--- config.mk ---
export PLATFORM = ihp-sg13g2
export DESIGN_NAME = csa_operand_collector
export DESIGN_NICKNAME = d
export VERILOG_FILES = /design/src/rtl/csa_pkg.sv /design/src/rtl/carry_save_adder.sv /design/src/rtl/csa_operand_collector.sv
export SDC_FILE = /design/constraint.sdc
export NUM_CORES = 1
export LEC_CHECK = 0
export ABC_CLOCK_PERIOD_IN_PS = 3970
export BUFFER_PORTS_ARGS = -buffer_cell sg13g2_buf_2
export CORE_UTILIZATION = 27
export CTS_BUF_LIST = sg13g2_buf_2
export DETAILED_ROUTE_END_ITERATION = 8
export SLEW_MARGIN = 5
export SYNTH_ARGS = -nofsm -noshare
export SYNTH_HDL_FRONTEND = slang
export SYNTH_SLANG_ARGS = --single-unit
--- constraint.sdc ---
create_clock -name clk -period 3.97 [get_ports clk]
set_input_delay 0.397 -clock clk [delete_from_list [all_inputs] [get_ports clk]]
set_output_delay 0.397 -clock clk [all_outputs]
set_load 0.03 [all_outputs]
--- src/rtl/csa_pkg.sv ---
// Shared widths and collector state encoding for the carry-save adder front-end.
package csa_pkg;
  localparam int CSA_WIDTH     = 16;
  localparam int CSA_SUM_WIDTH = CSA_WIDTH + 2;

  typedef enum logic [1:0] {
    COLLECT0 = 2'd0,
    COLLECT1 = 2'd1,
    COLLECT2 = 2'd2
  } cnt_t;
endpackage

--- src/rtl/carry_save_adder.sv ---
// 3-operand adder: one 3:2 compression layer followed by a 17-bit ripple carry stage.
module carry_save_adder
  import csa_pkg::*;
(
  input  logic [CSA_WIDTH-1:0] a,
  input  logic [CSA_WIDTH-1:0] b,
  input  logic [CSA_WIDTH-1:0] c,
  output logic [CSA_WIDTH:0]   sum_final,
  output logic                 c_out_16
);
  logic [CSA_WIDTH-1:0] s_vec;
  logic [CSA_WIDTH-1:0] k_vec;
  logic [CSA_WIDTH:0]   x_vec;
  logic [CSA_WIDTH:0]   y_vec;
  logic [CSA_WIDTH+1:0] carry;

  assign s_vec = a ^ b ^ c;
  assign k_vec = (a & b) | (a & c) | (b & c);
  // Carry vector has weight 2, so it enters the ripple shifted up one place.
  assign x_vec = {1'b0, s_vec};
  assign y_vec = {k_vec, 1'b0};
  assign carry[0] = 1'b0;

  for (genvar gi = 0; gi <= CSA_WIDTH; gi++) begin : g_ripple
    assign sum_final[gi] = x_vec[gi] ^ y_vec[gi] ^ carry[gi];
    assign carry[gi+1]   = (x_vec[gi] & y_vec[gi]) | (x_vec[gi] & carry[gi]) |
                           (y_vec[gi] & carry[gi]);
  end

  assign c_out_16 = carry[CSA_WIDTH+1];
endmodule

--- src/rtl/csa_operand_collector.sv ---
// Packs a 16-bit operand stream into groups of up to three and emits each group's
// registered exact sum on a valid/ready output.
module csa_operand_collector
  import csa_pkg::*;
#(
  parameter int WIDTH = 16
) (
  input  logic                     clk,
  input  logic                     rst,
  input  logic                     in_valid,
  output logic                     in_ready,
  input  logic [WIDTH-1:0]         in_data,
  input  logic                     in_last,
  output logic                     out_valid,
  input  logic                     out_ready,
  output logic [CSA_SUM_WIDTH-1:0] out_sum,
  output logic [1:0]               out_count
);
  if (WIDTH != CSA_WIDTH) begin : g_width_check
    $error("csa_operand_collector: WIDTH must be %0d", CSA_WIDTH);
  end

  cnt_t                     cnt_reg, cnt_next;
  logic [CSA_WIDTH-1:0]     op_a_reg, op_b_reg, op_c_reg;
  logic [CSA_SUM_WIDTH-1:0] out_sum_reg;
  logic [1:0]               out_count_reg;
  logic                     out_valid_reg;

  logic                     accept;
  logic                     complete;
  logic [CSA_WIDTH-1:0]     add_a, add_b, add_c;
  logic [CSA_WIDTH:0]       add_sum;
  logic                     add_carry;

  assign in_ready = !(out_valid_reg && !out_ready);
  assign accept   = in_valid && in_ready;
  assign complete = accept && (cnt_reg == COLLECT2 || in_last);

  // The live beat feeds the adder directly so the result lands one edge after it.
  always_comb begin
    add_a = op_a_reg;
    add_b = op_b_reg;
    add_c = '0;
    case (cnt_reg)
      COLLECT0: begin
        add_a = in_data;
        add_b = '0;
      end
      COLLECT1: add_b = in_data;
      COLLECT2: add_c = in_data;
      default: ;
    endcase
  end

  carry_save_adder u_adder (
    .a         (add_a),
    .b         (add_b),
    .c         (add_c),
    .sum_final (add_sum),
    .c_out_16  (add_carry)
  );

  always_comb begin
    cnt_next = cnt_reg;
    if (complete) begin
      cnt_next = COLLECT0;
    end else if (accept) begin
      case (cnt_reg)
        COLLECT0: cnt_next = COLLECT1;
        COLLECT1: cnt_next = COLLECT2;
        default:  cnt_next = COLLECT0;
      endcase
    end
  end

  always_ff @(posedge clk) begin
    if (rst) cnt_reg <= COLLECT0;
    else     cnt_reg <= cnt_next;
  end

  always_ff @(posedge clk) begin
    if (rst || complete) begin
      op_a_reg <= '0;
      op_b_reg <= '0;
      op_c_reg <= '0;
    end else if (accept) begin
      case (cnt_reg)
        COLLECT0: op_a_reg <= in_data;
        COLLECT1: op_b_reg <= in_data;
        default:  op_c_reg <= in_data;
      endcase
    end
  end

  always_ff @(posedge clk) begin
    if (rst) begin
      out_sum_reg   <= '0;
      out_count_reg <= '0;
      out_valid_reg <= 1'b0;
    end else if (complete) begin
      out_sum_reg   <= {add_carry, add_sum};
      out_count_reg <= 2'(cnt_reg) + 2'd1;
      out_valid_reg <= 1'b1;
    end else if (out_ready) begin
      out_valid_reg <= 1'b0;
    end
  end

  assign out_sum   = out_sum_reg;
  assign out_count = out_count_reg;
  assign out_valid = out_valid_reg;
endmodule
---- After elaboration in Yosys (flattened, before gate mapping) ----
Cells that the tools add are included.
operators by class
  bitwise logic cells ..................... 109
  equal/unequal tests ..................... 2
  multiplexer cells ....................... 6
  reduce and logical (&&, ||, !) cells .... 11
  add/subtract/negate cells ............... 1
operators with widths
  cell                 number
  $and 16x16->16       3
  $and 1x1->1          44
  $mux 16              2
  $or 16x16->16        2
  $pmux 16 s2          1
  $xor 16x16->16       2
  $xor 1x1->1          30
  $or 1x1->1           28
  $pmux 2 s2           1
  $logic_and 1x1->1    3
  $add 2x1->2 const B  1
  $eq 2x1->1 const B   1
  $eq 2x2->1 const B   1
  $logic_not 1->1      2
  $logic_not 2->1      1
  $logic_or 1x1->1     2
  $mux 1               2
  $reduce_and 2->1     1
  $reduce_bool 2->1    1
  $reduce_or 2->1      1
storage, ports and cells
  bits of input ports ..................... 21
  register bits after elaboration ......... 55
  output and inout bits ................... 22

---- Logic depth before layout (Yosys ltp) ----
Gate-level depths: netlist (run 1).
  depth after elaboration ................. 49
  depth in mapped cells ................... 17
  mapped depth without buffers ............ 12

---- Modules after synthesis ----
Synthesis (run 1) repeated with hierarchy kept, for this count alone.
unflattened totals
  cell total of the unflattened synthesis .. 644
  area, all modules ....................... 8,189.6 µm²
modules (own cells, without submodules)
  module                 instances  cells an instance  area an instance (µm²)
  csa_operand_collector  1          343                5,161.7
  carry_save_adder       1          301                3,027.9

---- Least setup slack after synthesis (run 1) ----
No wires, ideal clock.
  path kind ............................... input -> register
  start ................................... input port in_data[4]
  end ..................................... register out_sum_reg[10], in the netlist out_sum[10]
  data arrival time ....................... 1,947 ps
  slack ................................... 1,901 ps
  cell stages on the path ................. 13
  path buffers ............................ 2
  data required time ...................... 3,848 ps
  cell sequence ........................... buf_1 -> nor2b_2 -> nor2_1 -> a221oi_1 -> a221oi_1 -> a22oi_1 -> buf_4 -> a21oi_1 -> o21ai_1 -> a22oi_1 -> or4_1 -> xnor2_1 -> a21oi_2
between the ends
  word-level cells in the longest chain between the ends .. 22
  elaborated cells on any way between the ends .. 36
  classes of those cells .................. mux: 3; bitwise: 33
ends and longest elaborated chain
  element                                 line                          text
  from (decl)                             csa_operand_collector.sv:12   input logic [WIDTH-1:0] in_data,
  $pmux 16 s2 or $mux 16 (tied branches)  csa_operand_collector.sv:44   case (cnt_reg)
  $xor 16x16->16 (2 in series)            carry_save_adder.sv:17        assign s_vec = a ^ b ^ c;
  $and 1x1->1                             carry_save_adder.sv:26        assign carry[gi+1] = (x_vec[gi] & y_vec[gi]) | (x_vec[gi] & carry[gi]) |
  $or 1x1->1 (2 in series)                carry_save_adder.sv:26
  $and 1x1->1                             carry_save_adder.sv:26
  $or 1x1->1                              carry_save_adder.sv:26
  $or 1x1->1 *                            carry_save_adder.sv:26
  $and 1x1->1                             carry_save_adder.sv:26
  (+4 left out)                           -
  $or 1x1->1 *                            carry_save_adder.sv:26
  $and 1x1->1                             carry_save_adder.sv:26
  $or 1x1->1                              carry_save_adder.sv:26
  $or 1x1->1 *                            carry_save_adder.sv:26
  $and 1x1->1                             carry_save_adder.sv:26
  $or 1x1->1                              carry_save_adder.sv:26
  $or 1x1->1 *                            carry_save_adder.sv:26
  $xor 1x1->1 *                           carry_save_adder.sv:25        assign sum_final[gi] = x_vec[gi] ^ y_vec[gi] ^ carry[gi];
  to (signal assigned)                    csa_operand_collector.sv:101  out_sum_reg <= {add_carry, add_sum};
  to (decl)                               csa_operand_collector.sv:25   logic [CSA_SUM_WIDTH-1:0] out_sum_reg;
Mark *: on every way between the ends. The rest lies on a longest branch, timed or not.
A chain may end at the register's enable or synchronous reset.

---- Worst setup path in the final report (run 1) ----
  start ................................... register cnt_reg[0]
  end ..................................... register out_sum_reg[16], in the netlist out_sum[16]
between the ends
  word-level cells in the longest chain between the ends .. 49
  elaborated cells on any way between the ends .. 87
  classes of those cells .................. eq/ne: 2; mux: 3; bitwise: 79; reduce/logical: 3
ends and longest elaborated chain
  element                                   line                         text
  from (decl)                               csa_operand_collector.sv:23  cnt_t cnt_reg, cnt_next;
  from (signal assigned)                    csa_operand_collector.sv:78  else cnt_reg <= cnt_next;
  $eq 2x1->1, or another cell as far along  csa_operand_collector.sv:44
  $pmux 16 s2 or $mux 16 (tied branches)    csa_operand_collector.sv:44
  $and 16x16->16                            carry_save_adder.sv:18       assign k_vec = (a & b) | (a & c) | (b & c);
  $or 16x16->16 (2 in series)               carry_save_adder.sv:18
  $and 1x1->1 (2 in series)                 carry_save_adder.sv:26
  $or 1x1->1 (2 in series)                  carry_save_adder.sv:26
  $and 1x1->1                               carry_save_adder.sv:26
  $or 1x1->1 (2 in series)                  carry_save_adder.sv:26
  (+25 left out)                            -
  $or 1x1->1 (2 in series)                  carry_save_adder.sv:26
  $and 1x1->1                               carry_save_adder.sv:26
  $or 1x1->1 (2 in series)                  carry_save_adder.sv:26
  $and 1x1->1                               carry_save_adder.sv:26
  $or 1x1->1 (2 in series)                  carry_save_adder.sv:26
  $and 1x1->1                               carry_save_adder.sv:26
  $or 1x1->1 (2 in series)                  carry_save_adder.sv:26
  $xor 1x1->1                               carry_save_adder.sv:25
Several ways; a longest one is shown, not always the timed one.

==> reports/summary.txt, run 1 <==
Status = completed
H-tree levels = 3
Die Width = 214.2 um
Top cell type's share of synthesized area = 0.3110
Hold Path Class = primary input to register
Worst stage delay on the critical path = 0.24 ns
Buf/Inv on CP = 6
Layout net count = 791
FF-to-FF Start = cnt_reg[0]
DR pass1 iterations = 4
Placed Cells incl. Taps = 759
Cts hold-fix bufs = 0
Root Driver = buf_2
Crit-path leading delay family = buffers and inverters
GP Congestion = 0.4507
Die area = 45860 um^2
Post-synthesis sequential area ratio = 0.3110
TAP cells = 0
Worst-path fanout max = 8
GRT Max-Usage Layer = Metal2
Most area-consuming cells after synthesis = dfrbpq_1, nand2_1, a21oi_1
Clock buffer depth = 2
Worst reg2reg path endpoint = out_sum[16]
Drt wl/cell = 21.37 um
Synthesized area = 8666 um^2
Top-count cell post-synth = nand2_1
Crit path launch type = register
Final core occ = 0.2875
Worst-path cell chain = buf_1, buf_1, buf_1, buf_1, buf_1, buf_1, nand2_1, a221oi_1, nand2_1, a22oi_1, and2_1, nand2_1, a21oi_1, nand2b_1, nor4_1, nor3_2, mux2_1, o21ai_1
Worst setup EP type = register
Reg2reg path depth = 18
Share of cells above drive strength 1 = 0.07802
First-pass GRT wire length = 26.79 mm
Metal4 GRT Util = 0
Total number of vias = 4558
Yosys reg bits = 55
Post-Syn Instances = 687
RSZ-0062 raised after global routing = false
N_diodes = 0
Setup ws final = 1.127 ns
Fmax = 0.3518 GHz
Grt ovf = 0
Worst Max-Slew Pin Slew = 0.5265 ns
Tmin final = 2.843 ns
Syn_area_per_cell = 12.61 um^2
Hpwl dp = 12.99 mm
List of most frequent post-synthesis cells = nand2_1, nor2_1, a21oi_1
Worst EP required = 4.12 ns
CTS tree = built
Max-fanout violation count = 0
Metal3 Use GR = 0.08519
Clock transition at path regs = 0.10 ns
Synth cell types = 36
IO Pins = 43
Synth Warn # = 1
Metal2 Usage GRT = 0.1119
Hold depth = 2
Starting Density = 0.2732
Port bufs = 42
Initial antenna violation count = 0
Hold Startpoint = rst
WS Path Type = register to register
FP Rows = 47
Fin. max-slew vios = 0
Slowest cell on crit path = dfrbpq_1
DRT Metal2 WL = 8.021 mm
Number of max-cap violations = 0
Largest net degree at the start of global routing = 9
# DRC = 0
Fin crit share = 0.7161
Clock latency on the worst-skew pair = 0.29 ns
Metal4 wire len = 378 um
Die Ht = 214.2 um
Area growth, synth to finish = 5.255%
Final Hold Viols = 0
Fill cells = 2218
Routed wl Metal3 = 7.999 mm
Pwr Density = 126.1 nW/um^2
Static Leak = 1.427 uW
Total CTS buffers = 9
Largest area contributor in the netlist = dfrbpq_1
Hold Crit Endpoint = out_sum[1]
Final setup viols = 0
Post-CTS Setup Repair Bufs = 0
Worst vdd ir = 2.382 mV
Worst reg2reg setup slack = 1.13 ns
Post_cts resized = 0
Number of flip-flops in the largest register = 18
Crit-path most repeated cell = buf_1
Total Routing Usage GR = 0.04871
Main synth FF type = dfrbpq_1
Routed WL = 16.44 mm
WP data arrival = 2.99 ns
Pre-CTS WS = 1.200 ns
Antenna-violating nets left = 0
Clk sinks = 55
Core ar. = 31720 um^2
Starting DRT DRC Count = 239
Final cell count without fillers = 769
Setup TNS after final layout = 0 ns
Relative slew slack = 0.7900
Vias per cell = 5.927
Clock Skew = 0.01827 ns
Vias in the first global route = 4579
-- layout by cell type, fill, tap and decap left out, types with 8 or more instances in the layout --
cell type  count
a21o_1        10
a21oi_1       62
a221oi_1      26
a22oi_1       17
buf_1         42
buf_2         51
dfrbpq_1      55
inv_1         38
nand2_1      122
nand2b_1      26
nand3_1       14
nand3b_1       8
nor2_1        67
nor2b_1       17
nor3_1        28
o21ai_1       48
tiehi         55
xnor2_1       15
xor2_1        23
-- cells by family after synthesis --
group | Yosys count | synth area share
other | 1 | 0.0008376
DFF | 55 | 0.3110
buffers and inverters | 104 | 0.1064
xor gates and xnor gates | 38 | 0.06366
and+or+nand+nor | 318 | 0.3076
muxes | 6 | 0.01256
AOI/OAI and AO/OA | 165 | 0.1980
-- final cells by class --
cell class / count / area, um^2 / share of cell area
Multi-Input combinational cell: 527 / 5042 / 0.5528
Clock inverter: 1 / 5.443 / 0.0005968
Sequential cell: 55 / 2694 / 0.2954
Timing Repair Buffer: 84 / 685.8 / 0.07519
Tie cell: 55 / 399.2 / 0.04376
Clock buffer: 9 / 81.65 / 0.008952
Inverter: 38 / 212.3 / 0.02327
-- where the power goes --
group          switching, uW  internal [uW]  total [uW]
Sequential              15.8            772         788
Clock                    119           46.1         167
Combinational            124           71.9         196
-- through the flow --
| stage | hold slack (ns) | total power (uW) | cell area, um^2 |
|---|---|---|---|
| after floorplan | 0.2956 | 963.3 | 9057 |
| after global placement | 0.2861 | 998.6 | 9034 |
| after detailed placement | 0.2869 | 1001 | 9034 |
| after CTS | 0.2651 | 1158 | 9121 |
| after global routing | 0.2406 | 1205 | 9121 |
| final | 0.2959 | 1151 | 9121 |
-- metal layers --
metal	share of wire	vias up
Metal1	-	2443
Metal2	0.49	2046
Metal3	0.49	65
Metal4	0.023	4
Metal5	0.0021	-
-- how the worst max path moves through the flow --
| stage | start | to | slack [ns] | cells past startpoint |
|---|---|---|---|---|
| 3_3_place_gp | cnt_reg[1] | out_sum[16] | 1.24 | 15 |
| 2_1_floorplan | in_data[4] | out_sum[10] | 1.90 | 13 |
| 3_5_place_dp | cnt_reg[0] | out_sum[16] | 1.20 | 18 |
| 5_1_grt | cnt_reg[0] | out_sum[16] | 0.87 | 18 |
| 6_report | cnt_reg[0] | out_sum[16] | 1.13 | 18 |
| 4_1_cts | cnt_reg[0] | out_sum[16] | 1.15 | 18 |
(Power assumes the default switching activity.)
==> inputs of run 2 (changes only) <==
- ABC_CLOCK_PERIOD_IN_PS: 3970 -> 2300
- clock period: 3.97 -> 2.3 ns (I/O delays scaled with it)
==> reports/summary.txt, run 2 (same netlist as run 1, synthesis figures left out) <==
Crit. Startpoint = cnt_reg[0]
Status = completed
Cts hold-fix bufs = 0
Max-fanout violation count = 0
H-tree levels = 3
Total Routing Usage GR = 0.05006
Worst reg2reg path endpoint = out_sum[17]
Pre-CTS WS = 0.08461 ns
Worst EP required = 2.48 ns
WP data arrival = 2.32 ns
Hold Path Class = primary input to register
Hold_ws = 0.09603 ns
Worst stage delay on the critical path = 0.22 ns
Die Width = 214.2 um
Worst setup EP type = register
Worst-path cell chain = buf_8, buf_2, buf_2, nand2b_1, a21oi_1, a221oi_1, buf_2, and3_1, or4_1, o21ai_1, buf_1, a21oi_2, nor4_1, nor3_2, o21ai_1, and2_1
Fin. max-slew vios = 0
Worst vdd ir = 3.992 mV
Worst reg2reg setup slack = 0.16 ns
Slowest cell on crit path = dfrbpq_2
Clock Skew = 0.01368 ns
Clock transition at path regs = 0.09 ns
Fin crit share = 0.9322
Multi-input gate area = 5084 um^2
Largest net degree at the start of global routing = 9
Area growth, synth to finish = 10.45%
Final setup viols = 0
Die area = 45860 um^2
Final Hold Viols = 0
Placed Cells incl. Taps = 785
Number of flip-flops in the largest register = 18
Layout net count = 832
Initial antenna violation count = 0
# DRC = 0
Tmin final = 2.144 ns
Fmax = 0.4664 GHz
TAP cells = 0
IO Pins = 43
Pwr Density = 210.3 nW/um^2
Vias per cell = 5.779
Worst-path fanout max = 8
FP Rows = 47
Root Driver = buf_2
Total number of vias = 4681
GP Congestion = 0.4533
Worst Max-Slew Pin Slew = 0.3408 ns
Starting DRT DRC Count = 239
Core ar. = 31720 um^2
Commonest non-fill, non-tap cell in the layout = nand2_1
Static Leak = 1.407 uW
Antenna-violating nets left = 0
Setup ws final = 0.1558 ns
Routed WL = 16.89 mm
Hpwl dp = 13.28 mm
Grt ovf = 0
Share of cells above drive strength 1 = 0.1123
Starting Density = 0.2732
CP endpoint = out_sum[17]
Port bufs = 42
Vias in the first global route = 4602
Die Ht = 214.2 um
Clock latency on the worst-skew pair = 0.28 ns
Reg area = 2698 um^2
Most frequent cells in the layout = nand2_1, nor2_1, buf_2, buf_1, a21oi_1
Relative slew slack = 0.8641
Crit-path most repeated cell = buf_2
CTS tree = built
Final cell count without fillers = 810
DR pass1 iterations = 4
Total CTS buffers = 9
Fill cells = 2194
First-pass GRT wire length = 27.17 mm
Number of max-cap violations = 0
N_diodes = 0
FF-to-FF Start = cnt_reg[0]
Clock buffer depth = 2
Drt wl/cell = 20.86 um
Clk sinks = 55
WS Path Type = register to register
Reg2reg path depth = 16
Crit path launch type = register
==> run 2: cell types whose count changed in the layout (fill, tap and decap cells not counted), moves of 2 or more <==
cell	previous run	this run
buf_2	51	66
buf_4	0	2
nand2_1	122	120
nand2b_2	0	2
buf_1	42	62
nand2_2	0	2
dfrbpq_2	0	2
dfrbpq_1	55	53
a21oi_2	2	4
buf_8	0	4
a21oi_1	62	60
nand2b_1	26	24
==> run 2: worst min-delay path by stage <==
stage                      from     endpoint  slack [ns]  cells after the start
floorplan           op_b_reg[4]  op_b_reg[4]        0.30                      2
global placement     out_sum[2]   out_sum[2]        0.28                      2
detailed placement  out_sum[16]  out_sum[16]        0.29                      2
CTS                         rst   out_sum[2]        0.07                      2
global route                rst   out_sum[2]        0.04                      2
finish                      rst   out_sum[2]         0.1                      2
==> run 2: critical path, delay by kind of cell (launching register included) <==
kind,cells,cell delay [ns]
simple gates,6,0.80
compound gates,5,0.50
flops,1,0.22
buf+inv,5,0.53
==> run 2: cell type report <==
| type | count | area share |
|---|---|---|
| multi-input combinational | 527 | 0.5312 |
| tie | 55 | 0.04171 |
| inverter | 38 | 0.02218 |
| clock buffer | 9 | 0.008531 |
| clock inverter | 1 | 0.0005687 |
| sequential | 55 | 0.2819 |
| timing repair buffer | 125 | 0.1139 |
==> run 2: power by group <==
group          switching, uW  internal, uW  total (uW)
clock network            211          79.7         291
logic                    220           142         361
registers               27.6          1330        1360
==> run 2: routing by layer <==
layer / vias up / wire, um / GRT usage / part of all wire
Metal5: - / 0 / 0 / 0
Metal4: 0 / 591 / 0 / 0.035
Metal3: 81 / 7950 / 0.08550 / 0.47
Metal2: 2072 / 8351 / 0.1176 / 0.49
Metal1: 2528 / - / - / -
==> run 2: what timing repair did <==
action                                  in CTS  in global routing
endpoints found under the setup margin       0                  9
gates resized for setup                      0                 25
setup buffers                                0                 15
==> run 2: per-stage QoR <==
step | power, uW | util | setup TNS [ns] | cell area, um^2
global route | 2107 | 0.3017 | -0.09191 | 9571
floorplan | 1663 | - | 0 | 9057
CTS | 2017 | 0.2945 | 0 | 9342
detailed placement | 1741 | 0.2918 | 0 | 9255
global placement | 1738 | 0.2918 | 0 | 9255
finish | 2013 | 0.3017 | 0 | 9571
==> inputs of run 3 (changes only) <==
- BUFFER_PORTS_ARGS: -buffer_cell sg13g2_buf_2 -> not set
- DONT_BUFFER_PORTS: not set -> 1
==> reports/summary.txt, run 3 (same netlist as run 1, synthesis figures left out) <==
Worst Max-Slew Pin Slew = 0.4646 ns
Reg2reg path depth = 15
Crit path launch type = register
Area growth, synth to finish = 7.768%
Share of cells above drive strength 1 = 0.05270
Slowest cell on crit path = dfrbpq_2
Static Leak = 1.418 uW
CTS tree = built
Starting Density = 0.2732
Fin. max-slew vios = 0
Register share of total power = 0.696
Clock transition at path regs = 0.09 ns
Final setup viols = 0
Switching Share = 0.2236
Total Routing Usage GR = 0.05016
Routed WL = 17.61 mm
Status = completed
Initial antenna violation count = 0
Worst EP required = 2.46 ns
Fmax = 0.4712 GHz
Most frequent cells in the layout = nand2_1, nor2_1, buf_1, a21oi_1, tiehi
N_diodes = 0
Crit. Startpoint = cnt_reg[1]
Vias in the first global route = 4452
Worst setup EP type = register
Grt ovf = 0
WS Path Type = register to register
Port bufs = 0
Pre-CTS WS = 0.06951 ns
Die area = 45860 um^2
Hpwl dp = 13.22 mm
IO Pins = 43
Starting DRT DRC Count = 254
Hold_ws = 0.03893 ns
Final Hold Viols = 0
Worst-path fanout max = 6
Commonest non-fill, non-tap cell in the layout = nand2_1
# DRC = 0
First-pass GRT wire length = 27.06 mm
Worst reg2reg path endpoint = out_sum[10]
Layout net count = 800
DR pass1 iterations = 4
Worst stage delay on the critical path = 0.26 ns
CP endpoint = out_sum[10]
Largest net degree at the start of global routing = 17
Clk sinks = 55
WP data arrival = 2.28 ns
Drt wl/cell = 22.63 um
Worst reg2reg setup slack = 0.18 ns
Worst vdd ir = 4.407 mV
Switching pwr = 445.0 uW
Worst-path cell chain = buf_8, buf_2, o21ai_1, nand3b_1, and4_1, o21ai_1, a21o_1, a22oi_1, buf_1, o21ai_1, o21ai_1, a22oi_1, or4_1, xnor2_1, a21oi_2
RSZ-0062 raised after global routing = true
TAP cells = 0
Vias per cell = 5.924
Clock network power share = 0.146
Final Power = 1990 uW
Antenna-violating nets left = 0
Final core occ = 0.2944
GP Congestion = 0.4483
FF-to-FF Start = cnt_reg[1]
Final cell count without fillers = 778
Clock latency on the worst-skew pair = 0.29 ns
Die Ht = 214.2 um
Hold Path Class = primary input to register
Relative slew slack = 0.8147
Total number of vias = 4609
Tmin final = 2.122 ns
Die Width = 214.2 um
Crit-path most repeated cell = o21ai_1
Comb pwr share = 0.158
Total CTS buffers = 9
FP Rows = 47
Clock Skew = 0.009002 ns
Pwr Density = 213.1 nW/um^2
Clock buffer depth = 2
Setup ws final = 0.1776 ns
Number of flip-flops in the largest register = 18
Root Driver = buf_2
Core ar. = 31720 um^2
Fin crit share = 0.9228
Placed Cells incl. Taps = 742
Cell-internal power = 1543 uW
H-tree levels = 3
Max-fanout violation count = 0
Number of max-cap violations = 0
run 3: power by group through the flow:
| stage | clock network [uW] | registers [uW] | logic [uW] |
|---|---|---|---|
| final | 291 | 1380 | 314 |
| after global placement | 0 | 1420 | 279 |
| after CTS | 309 | 1380 | 286 |
| after floorplan | 0 | 1400 | 266 |
| after detailed placement | 0 | 1420 | 282 |
| after global routing | 340 | 1390 | 352 |
run 3: worst min path at each step:
stage / start / slack [ns] / cells after the start / end
floorplan: op_b_reg[4] / 0.30 / 2 / op_b_reg[4]
global placement: rst / 0.29 / 1 / out_sum[2]
detailed placement: rst / 0.30 / 1 / out_valid
CTS: in_data[1] / 0.009 / 2 / op_b_reg[1]
global route: in_data[6] / 0.001 / 2 / op_b_reg[6]
finish: in_data[10] / 0.04 / 2 / op_b_reg[10]
run 3: area by class of cell:
cell class / count / area, um^2
Tie cell: 55 / 399.2
Inverter: 38 / 212.3
Multi-Input combinational cell: 527 / 5079
Fill cell: 2221 / 22380
Clock inverter: 1 / 5.443
Clock buffer: 9 / 81.65
Sequential cell: 55 / 2698
Timing Repair Buffer: 93 / 863.7
run 3: critical path: cells and delay by family (launching register included):
family          cells  cell delay (ns)
compound gates      8             0.85
xor+xnor            1             0.13
buf+inv             3             0.31
flops               1             0.26
simple gates        3             0.42
run 3: timing repair:
item                       in CTS  in global routing
setup buffers                   0                  9
hold endpoints to repair       16                 19
hold buffers                    1                 14
resized for setup               0                 16
setup endpoints to repair       1                  9
pin swaps                       1                 10
run 3: metal layers:
metal   GRT usage  wire length [um]  up-vias
Metal1          -                 -     2469
Metal2     0.1177              8546     2061
Metal3    0.08580              8544       77
Metal4          0               479        2
Metal5          0                39        -
run 3: per-stage QoR:
stage / area (um^2) / TNS (ns)
after CTS: 8961 / 0
after global placement: 8858 / 0
after detailed placement: 8858 / 0
after floorplan: 9057 / 0
after global routing: 9339 / -0.0003075
final: 9339 / 0
